`src/rtl/nonce_result_collector.sv`:
```
// nonce_result_collector
//
// Multi-channel nonce result collector. Tracks broadcast rounds for the
// current block, captures per-channel success flags into one pending
// register per channel, builds the full nonce {round, channel, core index}
// and serialises results through a small FIFO towards the host reporter
// using a ready/valid handshake.
//
// Ports:
//   clk           clock (single domain)
//   rst           synchronous active-high reset
//   valid_i       broadcast cycle in progress; successes sampled only then
//   newblock_i    start of a new block; flushes all state
//   success_i     per-channel success flags
//   index_i       per-channel winning core index, channel c in slice c
//   out_valid_o   FIFO head valid
//   out_ready_i   consumer accepts the head
//   nonce_o       decoded nonce at the FIFO head
//   channel_o     source channel of the head
//   exhausted_o   sticky flag, round counter has wrapped
//   drop_count_o  saturating count of dropped successes
//
// Optional feature: define NONCE_COLLECTOR_DROP_CNT_EN to build the
// saturating drop counter; otherwise drop_count_o is tied to zero.

module nonce_result_collector #(
  parameter int NUM_CHANNELS  = 2,
  parameter int NUM_CORES     = 4,
  parameter int BROADCAST_CNT = 5,
  parameter int FIFO_DEPTH    = 4,
  parameter int NONCE_W       = 32,
  localparam int CH_W         = $clog2(NUM_CHANNELS),
  localparam int IDX_W        = $clog2(NUM_CORES)
) (
  input  logic                          clk,
  input  logic                          rst,
  input  logic                          valid_i,
  input  logic                          newblock_i,
  input  logic [NUM_CHANNELS-1:0]       success_i,
  input  logic [NUM_CHANNELS*IDX_W-1:0] index_i,
  output logic                          out_valid_o,
  input  logic                          out_ready_i,
  output logic [NONCE_W-1:0]            nonce_o,
  output logic [CH_W-1:0]               channel_o,
  output logic                          exhausted_o,
  output logic [15:0]                   drop_count_o
);

  localparam int ROUND_W = NONCE_W - CH_W - IDX_W;
  localparam int PH_W    = (BROADCAST_CNT > 1) ? $clog2(BROADCAST_CNT) : 1;
  localparam int AW      = $clog2(FIFO_DEPTH);

  logic [PH_W-1:0]         phase_q;
  logic [ROUND_W-1:0]      round_q;
  logic                    exhausted_q;
  logic [NUM_CHANNELS-1:0] pend_full_q;
  logic [NONCE_W-1:0]      pend_data_q [NUM_CHANNELS];
  logic [NONCE_W-1:0]      fifo_mem_q  [FIFO_DEPTH];
  logic [AW:0]             wr_ptr_q;
  logic [AW:0]             rd_ptr_q;

  logic                    fifo_empty;
  logic                    fifo_full;
  logic                    pop;
  logic                    wr_en;
  logic                    sel_valid;
  logic [CH_W-1:0]         sel;
  logic [NUM_CHANNELS-1:0] cap;
  logic [NUM_CHANNELS-1:0] clr;
  logic [NUM_CHANNELS-1:0] accept;

  // Pointers carry one extra wrap bit so full and empty are distinguishable.
  assign fifo_empty  = (wr_ptr_q == rd_ptr_q);
  assign fifo_full   = (wr_ptr_q[AW] != rd_ptr_q[AW]) &&
                       (wr_ptr_q[AW-1:0] == rd_ptr_q[AW-1:0]);
  assign out_valid_o = !fifo_empty;
  assign pop         = out_valid_o && out_ready_i && !newblock_i;

  // Head is forced to zero when empty so no stale entry is ever shown.
  assign nonce_o     = out_valid_o ? fifo_mem_q[rd_ptr_q[AW-1:0]] : '0;
  assign channel_o   = nonce_o[IDX_W +: CH_W];
  assign exhausted_o = exhausted_q;

  // Lowest-numbered full pending register wins the FIFO write slot.
  always_comb begin
    sel_valid = 1'b0;
    sel       = '0;
    for (int c = NUM_CHANNELS - 1; c >= 0; c--) begin
      if (pend_full_q[c]) begin
        sel_valid = 1'b1;
        sel       = CH_W'(c);
      end
    end
  end

  // A full FIFO still accepts a write when the head pops in the same cycle.
  assign wr_en = sel_valid && (!fifo_full || pop) && !newblock_i;

  // A register emptied this cycle may take a new capture in the same cycle.
  always_comb begin
    clr = '0;
    if (wr_en) clr[sel] = 1'b1;
  end

  assign cap    = success_i & {NUM_CHANNELS{valid_i && !newblock_i}};
  assign accept = cap & (~pend_full_q | clr);

  // Broadcast phase/round tracking; a newblock cycle with valid counts as phase 0.
  always_ff @(posedge clk) begin
    if (rst) begin
      phase_q     <= '0;
      round_q     <= '0;
      exhausted_q <= 1'b0;
    end else if (newblock_i) begin
      exhausted_q <= 1'b0;
      if (valid_i && (BROADCAST_CNT == 1)) begin
        phase_q <= '0;
        round_q <= ROUND_W'(1);
      end else if (valid_i) begin
        phase_q <= PH_W'(1);
        round_q <= '0;
      end else begin
        phase_q <= '0;
        round_q <= '0;
      end
    end else if (valid_i) begin
      if (phase_q == PH_W'(BROADCAST_CNT - 1)) begin
        phase_q <= '0;
        round_q <= round_q + ROUND_W'(1);
        if (&round_q) exhausted_q <= 1'b1;
      end else begin
        phase_q <= phase_q + PH_W'(1);
      end
    end
  end

  // Pending occupancy: drained by the FIFO write, refilled by accepted captures.
  always_ff @(posedge clk) begin
    if (rst || newblock_i) begin
      pend_full_q <= '0;
    end else begin
      pend_full_q <= (pend_full_q & ~clr) | accept;
    end
  end

  // Pending payload uses the round value of the capture cycle itself.
  always_ff @(posedge clk) begin
    for (int c = 0; c < NUM_CHANNELS; c++) begin
      if (accept[c]) begin
        pend_data_q[c] <= {round_q, CH_W'(c), index_i[c*IDX_W +: IDX_W]};
      end
    end
  end

  // FIFO pointers; newblock flushes and overrides any pop or write.
  always_ff @(posedge clk) begin
    if (rst || newblock_i) begin
      wr_ptr_q <= '0;
      rd_ptr_q <= '0;
    end else begin
      if (wr_en) wr_ptr_q <= wr_ptr_q + (AW+1)'(1);
      if (pop)   rd_ptr_q <= rd_ptr_q + (AW+1)'(1);
    end
  end

  // FIFO storage needs no reset; emptiness is tracked by the pointers.
  always_ff @(posedge clk) begin
    if (wr_en) fifo_mem_q[wr_ptr_q[AW-1:0]] <= pend_data_q[sel];
  end

`ifdef NONCE_COLLECTOR_DROP_CNT_EN
  logic [NUM_CHANNELS-1:0] drop;
  logic [CH_W:0]           drop_num;
  logic [16:0]             drop_sum;
  logic [15:0]             drop_cnt_q;

  assign drop = cap & pend_full_q & ~clr;

  // Several channels can drop in the same cycle.
  always_comb begin
    drop_num = '0;
    for (int c = 0; c < NUM_CHANNELS; c++) begin
      drop_num = drop_num + (CH_W+1)'(drop[c]);
    end
  end

  assign drop_sum = {1'b0, drop_cnt_q} + 17'(drop_num);

  // Saturates at all-ones instead of wrapping.
  always_ff @(posedge clk) begin
    if (rst || newblock_i) begin
      drop_cnt_q <= '0;
    end else if (drop_sum[16]) begin
      drop_cnt_q <= 16'hFFFF;
    end else begin
      drop_cnt_q <= drop_sum[15:0];
    end
  end

  assign drop_count_o = drop_cnt_q;
`else
  assign drop_count_o = '0;
`endif

endmodule

```
`config.mk`:
```
export PLATFORM = ihp-sg13g2
export DESIGN_NAME = nonce_result_collector
export DESIGN_NICKNAME = d
export VERILOG_FILES = /design/src/rtl/nonce_result_collector.sv
export SDC_FILE = /design/constraint.sdc
export NUM_CORES = 1
export LEC_CHECK = 0
export BUFFER_PORTS_ARGS = -buffer_cell sg13g2_buf_2
export CAP_MARGIN = 20
export CORE_MARGIN = 35
export CORE_UTILIZATION = 55
export DETAILED_ROUTE_END_ITERATION = 8
export PLACE_DENSITY = 0.76
export SYNTH_ARGS = -nofsm -noshare
export SYNTH_HDL_FRONTEND = slang
export SYNTH_SLANG_ARGS = --single-unit
```
`constraint.sdc`:
```
create_clock -name clk -period 1.8 [get_ports clk]
set_clock_uncertainty 0.1 [all_clocks]
set_input_delay 0.36 -clock clk [delete_from_list [all_inputs] [get_ports clk]]
set_output_delay 0.36 -clock clk [all_outputs]
set_load 0.05 [all_outputs]
```
# After elaboration in Yosys (flattened, before gate mapping)
# Memory sizes are Yosys's and may differ from the RTL's. A register that Yosys moved wholly into a read port is not among the register bits.
# Cells that the tools add are included.
[word_totals]
output_inout_bits = 51
wordCells = 60
memories = 2
mem_bits_rw = 192
ff_bits = 41
input_bits = 11
[memory_table]
columns = ["name", "words", "word_bits", "read_ports", "rd_ports_with_merged_regs", "write_ports", "line_no", "source"]
rows = [
  ["fifo_mem_q", 4, 32, 1, 1, 1, "58", "logic [NONCE_W-1:0] fifo_mem_q [FIFO_DEPTH];"],
  ["pend_data_q", 2, 32, 1, 0, 2, "57", "logic [NONCE_W-1:0] pend_data_q [NUM_CHANNELS];"],
]
[classes]
bitwise_logic = 7
addsub = 4
eq_ne = 4
muxes = 19
order_cmp = 2
reduce_logical = 16
[ops]
columns = ["operator", "n"]
rows = [
  ["two-way mux 32 bit", 1],
  ["AND reduction 31 bit", 1],
  ["adder 29 x 1 -> 29 bit (second input constant)", 1],
  ["two-way mux 1 bit", 11],
  ["adder 3 x 1 -> 3 bit (second input constant)", 3],
  ["two-way mux 3 bit", 3],
  ["logical AND 1 bit", 7],
  ["bitwise AND 2 bit", 3],
  ["two-way mux 2 bit", 3],
  ["NOT 2 bit", 2],
  ["bitwise OR 2 bit", 2],
  ["equality test 3 bit", 1],
  ["equality test 3 bit (second input constant)", 1],
  ["zero test 1 bit", 3],
  ["equality test 2 bit", 1],
  ["logical OR 1 bit", 2],
  ["< comparator 1 x 2 -> 1 bit (second input constant)", 1],
  ["AND reduction 2 bit", 1],
  ["nonzero test 2 bit", 1],
  ["OR reduction 2 bit", 1],
  ["demux 1 bit (select 1 bit)", 1],
  [">= comparator 1 bit (second input constant)", 1],
  ["!= test 1 bit", 1],
]

# Depth between registers and ports, before layout
# Gate-level depths: netlist of run 1.
[logic_depth]
depth_word = 12
mapped_depth = 9
ltp_nobuf = 5

# Worst setup path after synthesis of run 1
# No wires, ideal clock.
[synth_path]
kind = "reg2out"
startpoint = "register with a tool-made name"
endpoint = "output nonce_o[2]"
path_stages_with_launch = 6
setup_slack_ps = -38
t_arrival_ps = 1378
path_buffers = 3
t_required_ps = 1340
path_cell_list = "dfrbpq_1 buf_1 buf_1 mux4_1 and2_1 buf_1"
[synth_lines]
columns = ["item", "line_no", "source"]
rows = [
  ["end, declared", "43", "output logic [NONCE_W-1:0] nonce_o,"],
]

# Final worst setup path of run 1
[layout_path]
startpoint = "register rd_ptr_q[2]"
endpoint = "output nonce_o[3]"
[layout_between]
elab_chain_cells = 2
[layout_lines]
columns = ["item", "line_no", "source"]
rows = [
  ["start, declared", "60", "logic [AW:0] rd_ptr_q;"],
  ["start signal, assigned", "162", "if (pop) rd_ptr_q <= rd_ptr_q + (AW+1)'(1);"],
  ["equality test 3 bit", "73", "assign fifo_empty = (wr_ptr_q == rd_ptr_q);"],
  ["two-way mux 32 bit", "80", "assign nonce_o = out_valid_o ? fifo_mem_q[rd_ptr_q[AW-1:0]] : '0;"],
]
# Every way passes these cells.

==> out/summary.txt, run 1 <==
H-tree levels: 3
Clock Latency Late Sink: 0.29 ns
Root buf cell: buf_8
RSZ-0062 raised after global routing: true
Gr ovfl total: 0
Ys flop type: dfrbpq_1
Starting DRT DRC Count: 228
Worst-margin pin slew: 0.2767 ns
Final Util: 68.03%
Die H: 258.7 µm
Cell area after synthesis: 19,570 µm²
First-pass GRT wire length: 46,920 µm
DR WL Metal4: 283 µm
WP data required: 1.34 ns
Number of global-route vias before repair: 6,787
CP Launch Type: flip-flop
RR Endpoint: fifo_mem_q[2][6]
Fin nets: 1,129
Antenna violations before repair: 0
Max_slew headroom: 88.96%
CP arrival: 1.27 ns
Worst hold start: rst
Crit path capture type: output pin
DRC: 0
Pins Over Slew Limit: 0
DRT Wirelength: 30,030 µm
Yosys warnings: 1
Initial Util: 56.16%
Worst IR Drop VDD: 6.637 mV
Worst R2R Start: rd_ptr_q[0]
Max-fanout violation count: 0
Crit-path slowest cell: dfrbpq_1
Worst path max stage delay: 0.19 ns
Metal3 Wirelength: 14,010 µm
ANT cells: 0
Tap cells: 0
Max Cap Viol: 0
Mean post-synth cell area: 24.81 µm²
Sink Count: 233
LEAKAGE: 861.4 nW
Clock buffer count from CTS: 39
Crit path cell chain: xor2_1 -> nand3b_1 -> buf_4 -> buf_2 -> buf_2 -> and2_1 -> buf_4
Core area: 34,850 µm²
Pwr dens: 501.1 nW/µm²
GRT Overall Usage: 5.984%
I/O Buffers: 45
Final Critical Period: 1.726 ns
Hold depth: 2
Fin. Hold Viols: 0
Final WS setup: 0.07448 ns
Top Family by Delay on Critical Path: buffers and inverters
Worst Hold End: phase_q[0]
Floorplan die width: 258.7 µm
Run status: complete, no violations
Placed Cells: 1,074
Seq/Total Area, Yosys: 58.31%
Final Non-Filler Cells: 1,120
Finish-stage setup viols: 0
Max clock buf depth: 3
Worst-path clk slew: 0.03 ns
Mapped Cells: 789
Kind of critical path: reg -> out
Layout cell share with drive strength beyond 1: 12.50%
Antenna-violating nets left: 0
Final GP Congestion: 0.4982
Detailed-route via count: 6,114
Reg2Reg Setup Slack: 0.16 ns
Flop and latch count out of synthesis: 233
Reg2reg path depth: 8
CTS tree: done
Final hold slack: 0.1054 ns
Worst Path Buf+Inv: 4
Achievable Freq: 579.5 MHz
Largest net degree at the start of global routing: 9
Drt first pass iters: 4
Rows: 49
Area delta synth->final: 21.13%
Number of top-level pins: 62
Hold crit path type: in -> reg
Netlist cell types: 33
Area of the die: 66,900 µm²
Post-DP HPWL: 22,490 µm
Metal2 WL: 15,740 µm
FILL cells: 1,515
Drt wl/cell: 26.81 µm
Routed vias/inst: 5.459
Final worst-path cycle share: 95.86%
CP max FO: 5
Pre-CTS setup slack: 0.1241 ns
[placed cells by master (no fill, tap or decap), types with 6 or more instances in the layout]
cell      synthesis  final
a21oi_1          10     10
nand3_1           7      7
and4_1            6      6
tielo             1     16
nor2_1           38     38
buf_1            58     37
buf_16            0     33
xor2_1           12     12
buf_4             3     26
and2_1           33     33
dfrbpq_1        233    229
mux2_1          221    221
o21ai_1          12     12
nand4_1          12     12
mux4_1           32     32
nor4_1            7      7
xnor2_1          21     21
nand2_1          16     16
inv_1            12     13
buf_2            18     51
buf_8             7     22
tiehi             1    233
[flip-flops by register name, indices dropped and copies added, names as in the netlist, named ones only]
name	flops
rd_ptr_q	3
wr_ptr_q	3
fifo_mem_q	128
phase_q	3
round_q	29
pend_full_q	2
pend_data_q	62
exhausted_o	1
[worst max path at each step]
stage               slack (ns)           endpoint   startpoint  depth (start not counted)
floorplan                 0.13         nonce_o[2]    flip-flop                          5
global placement          0.14  fifo_mem_q[2][18]  out_ready_i                          8
CTS                      0.003        nonce_o[24]  rd_ptr_q[2]                          7
finish                    0.07         nonce_o[3]  rd_ptr_q[2]                          7
global route             -0.03         nonce_o[3]  wr_ptr_q[2]                          7
detailed placement        0.12   fifo_mem_q[2][6]  out_ready_i                          8
[logic make-up (layout without fill, tap and decap cells)]
family / Yosys count / count (layout) / share of synthesized area [%]
AO/OA/AOI/OAI: 23 / 23 / 1.075
XOR/XNOR: 33 / 33 / 2.447
buffers and inverters: 98 / 182 / 4.385
flip-flops: 233 / 233 / 58.31
multiplexers: 253 / 253 / 26.71
other: 2 / 249 / 0.07416
AND/OR/NAND/NOR: 147 / 147 / 6.989
[power by group]
group          total [mW]  internal, mW  switching [mW]
sequential           7.09          7.07          0.0160
clock                4.54          3.03            1.52
combinational       0.252        0.0949           0.157
total                11.9          10.2            1.69
[per-layer routing]
layer / part of all wire [%] / GRT usage [%] / vias to the layer above
Metal5: 0 / 0 / -
Metal4: 0.94 / 0 / 0
Metal3: 47 / 10.22 / 43
Metal2: 52 / 14.08 / 2674
Metal1: - / - / 3397
[layout make-up]
type,count,area [µm²],area share [%]
flip-flops and latches,233,11420,48.17
multi-input cells,456,7287,30.73
tie cells,249,1807,7.622
clock buffers,42,1709,7.208
repair buffers,127,1415,5.969
inverters,12,65.32,0.2755
clock inverters,1,5.443,0.02296
[cells in the mapped netlist (5+ instances only)]
library cell	count	share of area, %
or3_1	5	0.32
xor2_1	12	0.89
nor4_1	7	0.39
and4_1	6	0.44
nor2_1	38	1.4
nand3_1	7	0.32
buf_2	18	0.83
dfrbpq_1	233	58
nor3_1	5	0.23
nand2_1	16	0.59
a21oi_1	10	0.46
buf_8	7	0.84
xnor2_1	21	1.6
and2_1	33	1.5
mux4_1	32	6.2
nand4_1	12	0.67
o21ai_1	12	0.56
inv_1	12	0.33
buf_1	58	2.2
mux2_1	221	20
[per-stage QoR]
step,cell area (µm²),power (mW),setup TNS (ns)
floorplan,21370,7.346,0
global placement,21810,7.380,0
detailed placement,21810,7.383,0
CTS,23550,11.92,0
global route,23710,12.15,-0.04828
finish,23710,11.88,0
[timing repair]
action	CTS	global route
hold buffers	0	0
gates resized for setup	6	27
setup endpoints to repair	30	30
setup buffers	1	2
pin swaps	1	2
Power figures use the tool's default switching activity.
==> run 2, diff against run 1 <==
- clock period: 1.8 -> 2.2 ns (I/O delays scaled with it)
==> out/summary.txt, run 2 (synthesis results as in run 1) <==
Clock buffer count from CTS: 39 (unchanged)
Antenna-violating nets left: 0 (unchanged)
Drt first pass iters: 4 (unchanged)
CP arrival: 1.45 ns (was 1.27 ns)
Root buf cell: buf_8 (unchanged)
ANT cells: 0 (unchanged)
WP data required: 1.66 ns (was 1.34 ns)
Resized Gates After CTS: 0 (was 6)
CP max FO: 8 (was 5)
Worst hold start: rst (unchanged)
Area of the die: 66,900 µm² (unchanged)
Layout cell share with drive strength beyond 1: 9.901% (was 12.50%)
Hold Buf Count CTS: 0 (unchanged)
Tap cells: 0 (unchanged)
Design area: 23,390 µm² (was 23,710 µm²)
Worst IR Drop VDD: 3.932 mV (was 6.637 mV)
Number of global-route vias before repair: 6,758 (was 6,787)
Clock Latency Late Sink: 0.29 ns (about the same)
Final worst-path cycle share: 90.54%
CTS tree: done (unchanged)
Post-DP HPWL: 22,500 µm (was 22,490 µm)
I/O Buffers: 45 (unchanged)
Core area: 34,850 µm² (unchanged)
Achievable Freq: 502.0 MHz
Fin. Hold Viols: 0 (unchanged)
Max Cap Viol: 0 (unchanged)
Starting DRT DRC Count: 205 (was 228)
Max reg flops: 128 (unchanged)
First-pass GRT wire length: 46,690 µm (was 46,920 µm)
Die H: 258.7 µm (unchanged)
Pins Over Slew Limit: 0 (unchanged)
Area delta synth->final: 19.51% (was 21.13%)
Gr ovfl total: 0 (unchanged)
LEAKAGE: 872.5 nW (was 861.4 nW)
Most frequent cells in the layout: dfrbpq_1, tiehi, mux2_1 (was tiehi, dfrbpq_1, mux2_1)
Post-CTS Setup Bufs: 0 (was 1)
Drt wl/cell: 26.84 µm (was 26.81 µm)
Reg2Reg Setup Slack: 0.40 ns (was 0.16 ns)
Sink Count: 233 (unchanged)
Kind of critical path: reg -> out (unchanged)
Routed vias/inst: 5.446 (was 5.459)
H-tree levels: 3 (unchanged)
Initial Util: 56.16% (unchanged)
CP Launch Type: flip-flop (unchanged)
Floorplan die width: 258.7 µm (unchanged)
Max-fanout violation count: 0 (unchanged)
Setup tns final: 0 ns (unchanged)
Antenna violations before repair: 0 (unchanged)
Worst Hold End: phase_q[0] (unchanged)
Worst-path clk slew: 0.02 ns (was 0.03 ns)
Rows: 49 (unchanged)
Final GP Congestion: 0.5012 (was 0.4982)
Reg2reg path depth: 7 (was 8)
RSZ-0062 raised after global routing: false (was true)
Worst-margin pin slew: 0.4557 ns (was 0.2767 ns)
Max_slew headroom: 81.82% (was 88.96%)
Run status: complete, no violations (unchanged)
DRC: 0 (unchanged)
Max clock buf depth: 3 (unchanged)
Fin nets: 1,120 (was 1,129)
Hold depth: 2 (unchanged)
Finish-stage setup viols: 0 (unchanged)
Placed Area: 21,680 µm² (was 21,810 µm²)
Worst R2R Start: wr_ptr_q[0] (was rd_ptr_q[0])
Detailed-route via count: 6,050 (was 6,114)
Largest net degree at the start of global routing: 9 (unchanged)
RR Endpoint: fifo_mem_q[2][18] (was fifo_mem_q[2][6])
GRT Overall Usage: 5.967% (was 5.984%)
Hold crit path type: in -> reg (unchanged)
Crit path capture type: output pin (unchanged)
Pwr dens: 414.3 nW/µm² (was 501.1 nW/µm²)
DRT Wirelength: 29,820 µm (was 30,030 µm)
Final Critical Period: 1.992 ns
Number of top-level pins: 62 (unchanged)
==> run 2: changes by cell type in the layout (fill, tap and decap cells not counted) <==
cell      previous run  this run
buf_1               37        54
buf_2               51        53
buf_4               26         3
buf_8               22        17
dfrbpq_1           229       233
dfrbpq_2             4         0
==> run 2: final cells by class <==
cell class | count | area (µm²)
fillers | 1520 | 11460
flip-flops and latches | 233 | 11410
multi-input cells | 456 | 7287
tie cells | 249 | 1807
clock buffers | 42 | 1709
repair buffers | 118 | 1105
inverters | 12 | 65.32
clock inverters | 1 | 5.443
==> run 2: where the power goes <==
| part | switching, mW | internal, mW |
|---|---|---|
| clock | 1.22 | 2.48 |
| combinational | 0.128 | 0.0736 |
| sequential | 0.0118 | 5.78 |
==> run 2: worst max-delay path by stage <==
| stage | start | endpoint | slack (ns) |
|---|---|---|---|
| floorplan | flip-flop | nonce_o[2] | 0.28 |
| global placement | out_ready_i | fifo_mem_q[2][17] | 0.31 |
| detailed placement | out_ready_i | fifo_mem_q[2][18] | 0.27 |
| CTS | wr_ptr_q[0] | nonce_o[19] | 0.16 |
| global route | wr_ptr_q[0] | nonce_o[19] | 0.0007 |
| finish | wr_ptr_q[0] | nonce_o[19] | 0.21 |
==> run 2: metrics by stage <==
step	util (%)	cells	power [mW]	hold WS [ns]	setup WS [ns]
global placement	62.20	1068	6.034	0.1922	0.3132
global route	67.12	1111	9.912	0.1530	0.0007253
CTS	67.12	1111	9.728	0.1583	0.1623
floorplan	-	1036	6.011	0.1985	0.2822
detailed placement	62.20	1068	6.036	0.2092	0.2733
finish	67.12	1111	9.693	0.1763	0.2081
==> run 2: worst max-delay path: stages, from the launching register on <==
cell and delay, ns:
dfrbpq_1 0.25, xnor2_1 0.14, nand3b_1 0.14, buf_1 0.22
buf_1 0.18, and2_1 0.10, buf_2 0.13
==> run 2: metal layers <==
layer	share of wire, %	wire, µm	GRT usage [%]
Metal4	0.57	169	0
Metal2	53	15890	14.40
Metal3	46	13760	9.904
Metal5	0	0	0
==> run 3, diff against run 2 <==
- CORE_UTILIZATION: 55 -> 53
- PLACE_DENSITY: 0.76 -> 0.74
- SKIP_LAST_GASP: default -> 1
==> out/summary.txt, run 3 (synthesis results as in run 1) <==
Run status: complete, no violations (unchanged)
Initial Util: 53.94% (was 56.16%)
Layout cell share with drive strength beyond 1: 9.946% (was 9.901%)
Final worst-path cycle share: 91.29% (was 90.54%)
Worst-margin pin slew: 0.3227 ns (was 0.4557 ns)
Worst-path clk slew: 0.02 ns (about the same)
Max_slew headroom: 87.13% (was 81.82%)
Area delta synth->final: 19.34% (was 19.51%)
CP Launch Type: flip-flop (unchanged)
Largest net degree at the start of global routing: 9 (unchanged)
Pwr dens: 415.4 nW/µm² (was 414.3 nW/µm²)
DR WL Metal4: 250 µm (was 169 µm)
Antenna violations before repair: 0 (unchanged)
Kind of critical path: reg -> out (unchanged)
Drt wl/cell: 27.52 µm (was 26.84 µm)
Finish-stage setup viols: 0 (unchanged)
Rows: 50 (was 49)
Detailed-route via count: 6,059 (was 6,050)
Max reg flops: 128 (unchanged)
Crit path cell chain: buf_4 -> buf_1 -> mux4_1 -> and2_1 -> buf_2 (was xnor2_1 -> nand3b_1 -> buf_1 -> buf_1 -> and2_1 -> buf_2)
Post-CTS Setup Bufs: 0 (unchanged)
Metal2 WL: 16,330 µm (was 15,890 µm)
Sw Pwr: 1.369 mW (was 1.359 mW)
Switching share of power: 14.11% (was 14.02%)
Final GP Congestion: 0.4916 (was 0.5012)
Hold crit path type: in -> reg (unchanged)
Placed Area: 21,640 µm² (was 21,680 µm²)
Placed Cells: 1,073 (was 1,068)
CP max FO: 8 (unchanged)
Core area: 36,290 µm² (was 34,850 µm²)
ANT cells: 0 (unchanged)
GRT Overall Usage: 5.889% (was 5.967%)
Clock Latency Late Sink: 0.29 ns (about the same)
Clock share of power: 38.2% (was 38.1%)
Starting DRT DRC Count: 267 (was 205)
Gr ovfl total: 0 (unchanged)
Sink Count: 233 (unchanged)
Area of the die: 68,740 µm² (was 66,900 µm²)
H-tree levels: 3 (unchanged)
Pins Over Slew Limit: 0 (unchanged)
Tap cells: 0 (unchanged)
Crit path capture type: output pin (unchanged)
Number of global-route vias before repair: 6,774 (was 6,758)
CP arrival: 1.47 ns (was 1.45 ns)
Number of top-level pins: 62 (unchanged)
Comb power frac: 2.1% (about the same)
First-pass GRT wire length: 47,710 µm (was 46,690 µm)
Clock buffer count from CTS: 39 (unchanged)
Hold Buf Count CTS: 0 (unchanged)
Achievable Freq: 497.9 MHz (was 502.0 MHz)
Design area: 23,360 µm² (was 23,390 µm²)
DRT Wirelength: 30,720 µm (was 29,820 µm)
I/O Buffers: 45 (unchanged)
WP data required: 1.66 ns (about the same)
RSZ-0062 raised after global routing: false (unchanged)
DRC: 0 (unchanged)
Routed vias/inst: 5.429 (was 5.446)
Post-DP HPWL: 23,120 µm (was 22,500 µm)
Final WS setup: 0.1917 ns (was 0.2081 ns)
Drt first pass iters: 4 (unchanged)
Pre-CTS setup slack: 0.3236 ns (was 0.2733 ns)
LEAKAGE: 951.0 nW (was 872.5 nW)
Fin nets: 1,125 (was 1,120)
Final Non-Filler Cells: 1,116 (was 1,111)
Die H: 262.2 µm (was 258.7 µm)
Floorplan die width: 262.2 µm (was 258.7 µm)
Setup tns final: 0 ns (unchanged)
Flop pwr share: 59.7% (was 59.8%)
P_int: 8.334 mW (was 8.333 mW)
Most frequent cells in the layout: dfrbpq_1, tiehi, mux2_1 (unchanged)
Max clock buf depth: 3 (unchanged)
Resized Gates After CTS: 0 (unchanged)
Root buf cell: buf_8 (unchanged)
Fin. Hold Viols: 0 (unchanged)
Crit-path slowest cell: mux4_1 (was dfrbpq_1)
Final Critical Period: 2.008 ns (was 1.992 ns)
Worst path max stage delay: 0.32 ns (was 0.25 ns)
Max Cap Viol: 0 (unchanged)
Max-fanout violation count: 0 (unchanged)
Final Util: 64.37% (was 67.12%)
Antenna-violating nets left: 0 (unchanged)
CTS tree: done (unchanged)
Metal3 Wirelength: 14,140 µm (was 13,760 µm)
Worst IR Drop VDD: 6.550 mV (was 3.932 mV)
run 3: cell types whose count changed in the layout (fill, tap and decap cells not counted), sizes merged:
cell | previous run | this run
buf | 160 | 165
run 3: per-stage QoR:
step | hold WS, ns | total power, mW
after detailed placement | 0.2045 | 6.040
after CTS | 0.1572 | 9.737
after global routing | 0.1452 | 9.917
after floorplan | 0.1985 | 6.011
final | 0.1766 | 9.704
after global placement | 0.1883 | 6.038
run 3: final timing paths:
check                            startpoint            endpoint  slack [ns]  depth (start not counted)
worst max-delay path              flip-flop         nonce_o[15]        0.19                          5
worst min-delay path                    rst          phase_q[0]        0.18                          2
worst max register to register  wr_ptr_q[0]  pend_data_q[1][13]        0.46                          7
worst min register to register  exhausted_o         exhausted_o        0.20                          2
run 3: layout make-up:
type | instances | area, µm²
Multi-Input combinational cell | 456 | 7287
Timing Repair Buffer | 123 | 1071
Tie cell | 249 | 1807
Sequential cell | 233 | 11410
Fill cell | 1700 | 12930
Inverter | 12 | 65.32
Clock inverter | 1 | 5.443
Clock buffer | 42 | 1709
run 3: power by group through the flow:
stage	Sequential, mW	Clock (mW)	Combinational (mW)
2_1_floorplan	5.84	0	0.174
3_3_place_gp	5.84	0	0.195
4_1_cts	5.80	3.74	0.196
3_5_place_dp	5.84	0	0.196
6_report	5.80	3.70	0.203
5_1_grt	5.80	3.89	0.226
run 3: per-layer routing:
metal	track usage (%)	vias up	share of wire (%)
Metal5	0	-	0
Metal4	0	0	0.81
Metal3	9.874	52	46
Metal2	14.08	2613	53
Metal1	-	3394	-
run 3: critical path, delay by kind of cell, from the launching register on:
kind | cells | cell delay (ns)
flops | 1 | 0.18
simple gates | 1 | 0.09
buf+inv | 3 | 0.58
mux | 1 | 0.32
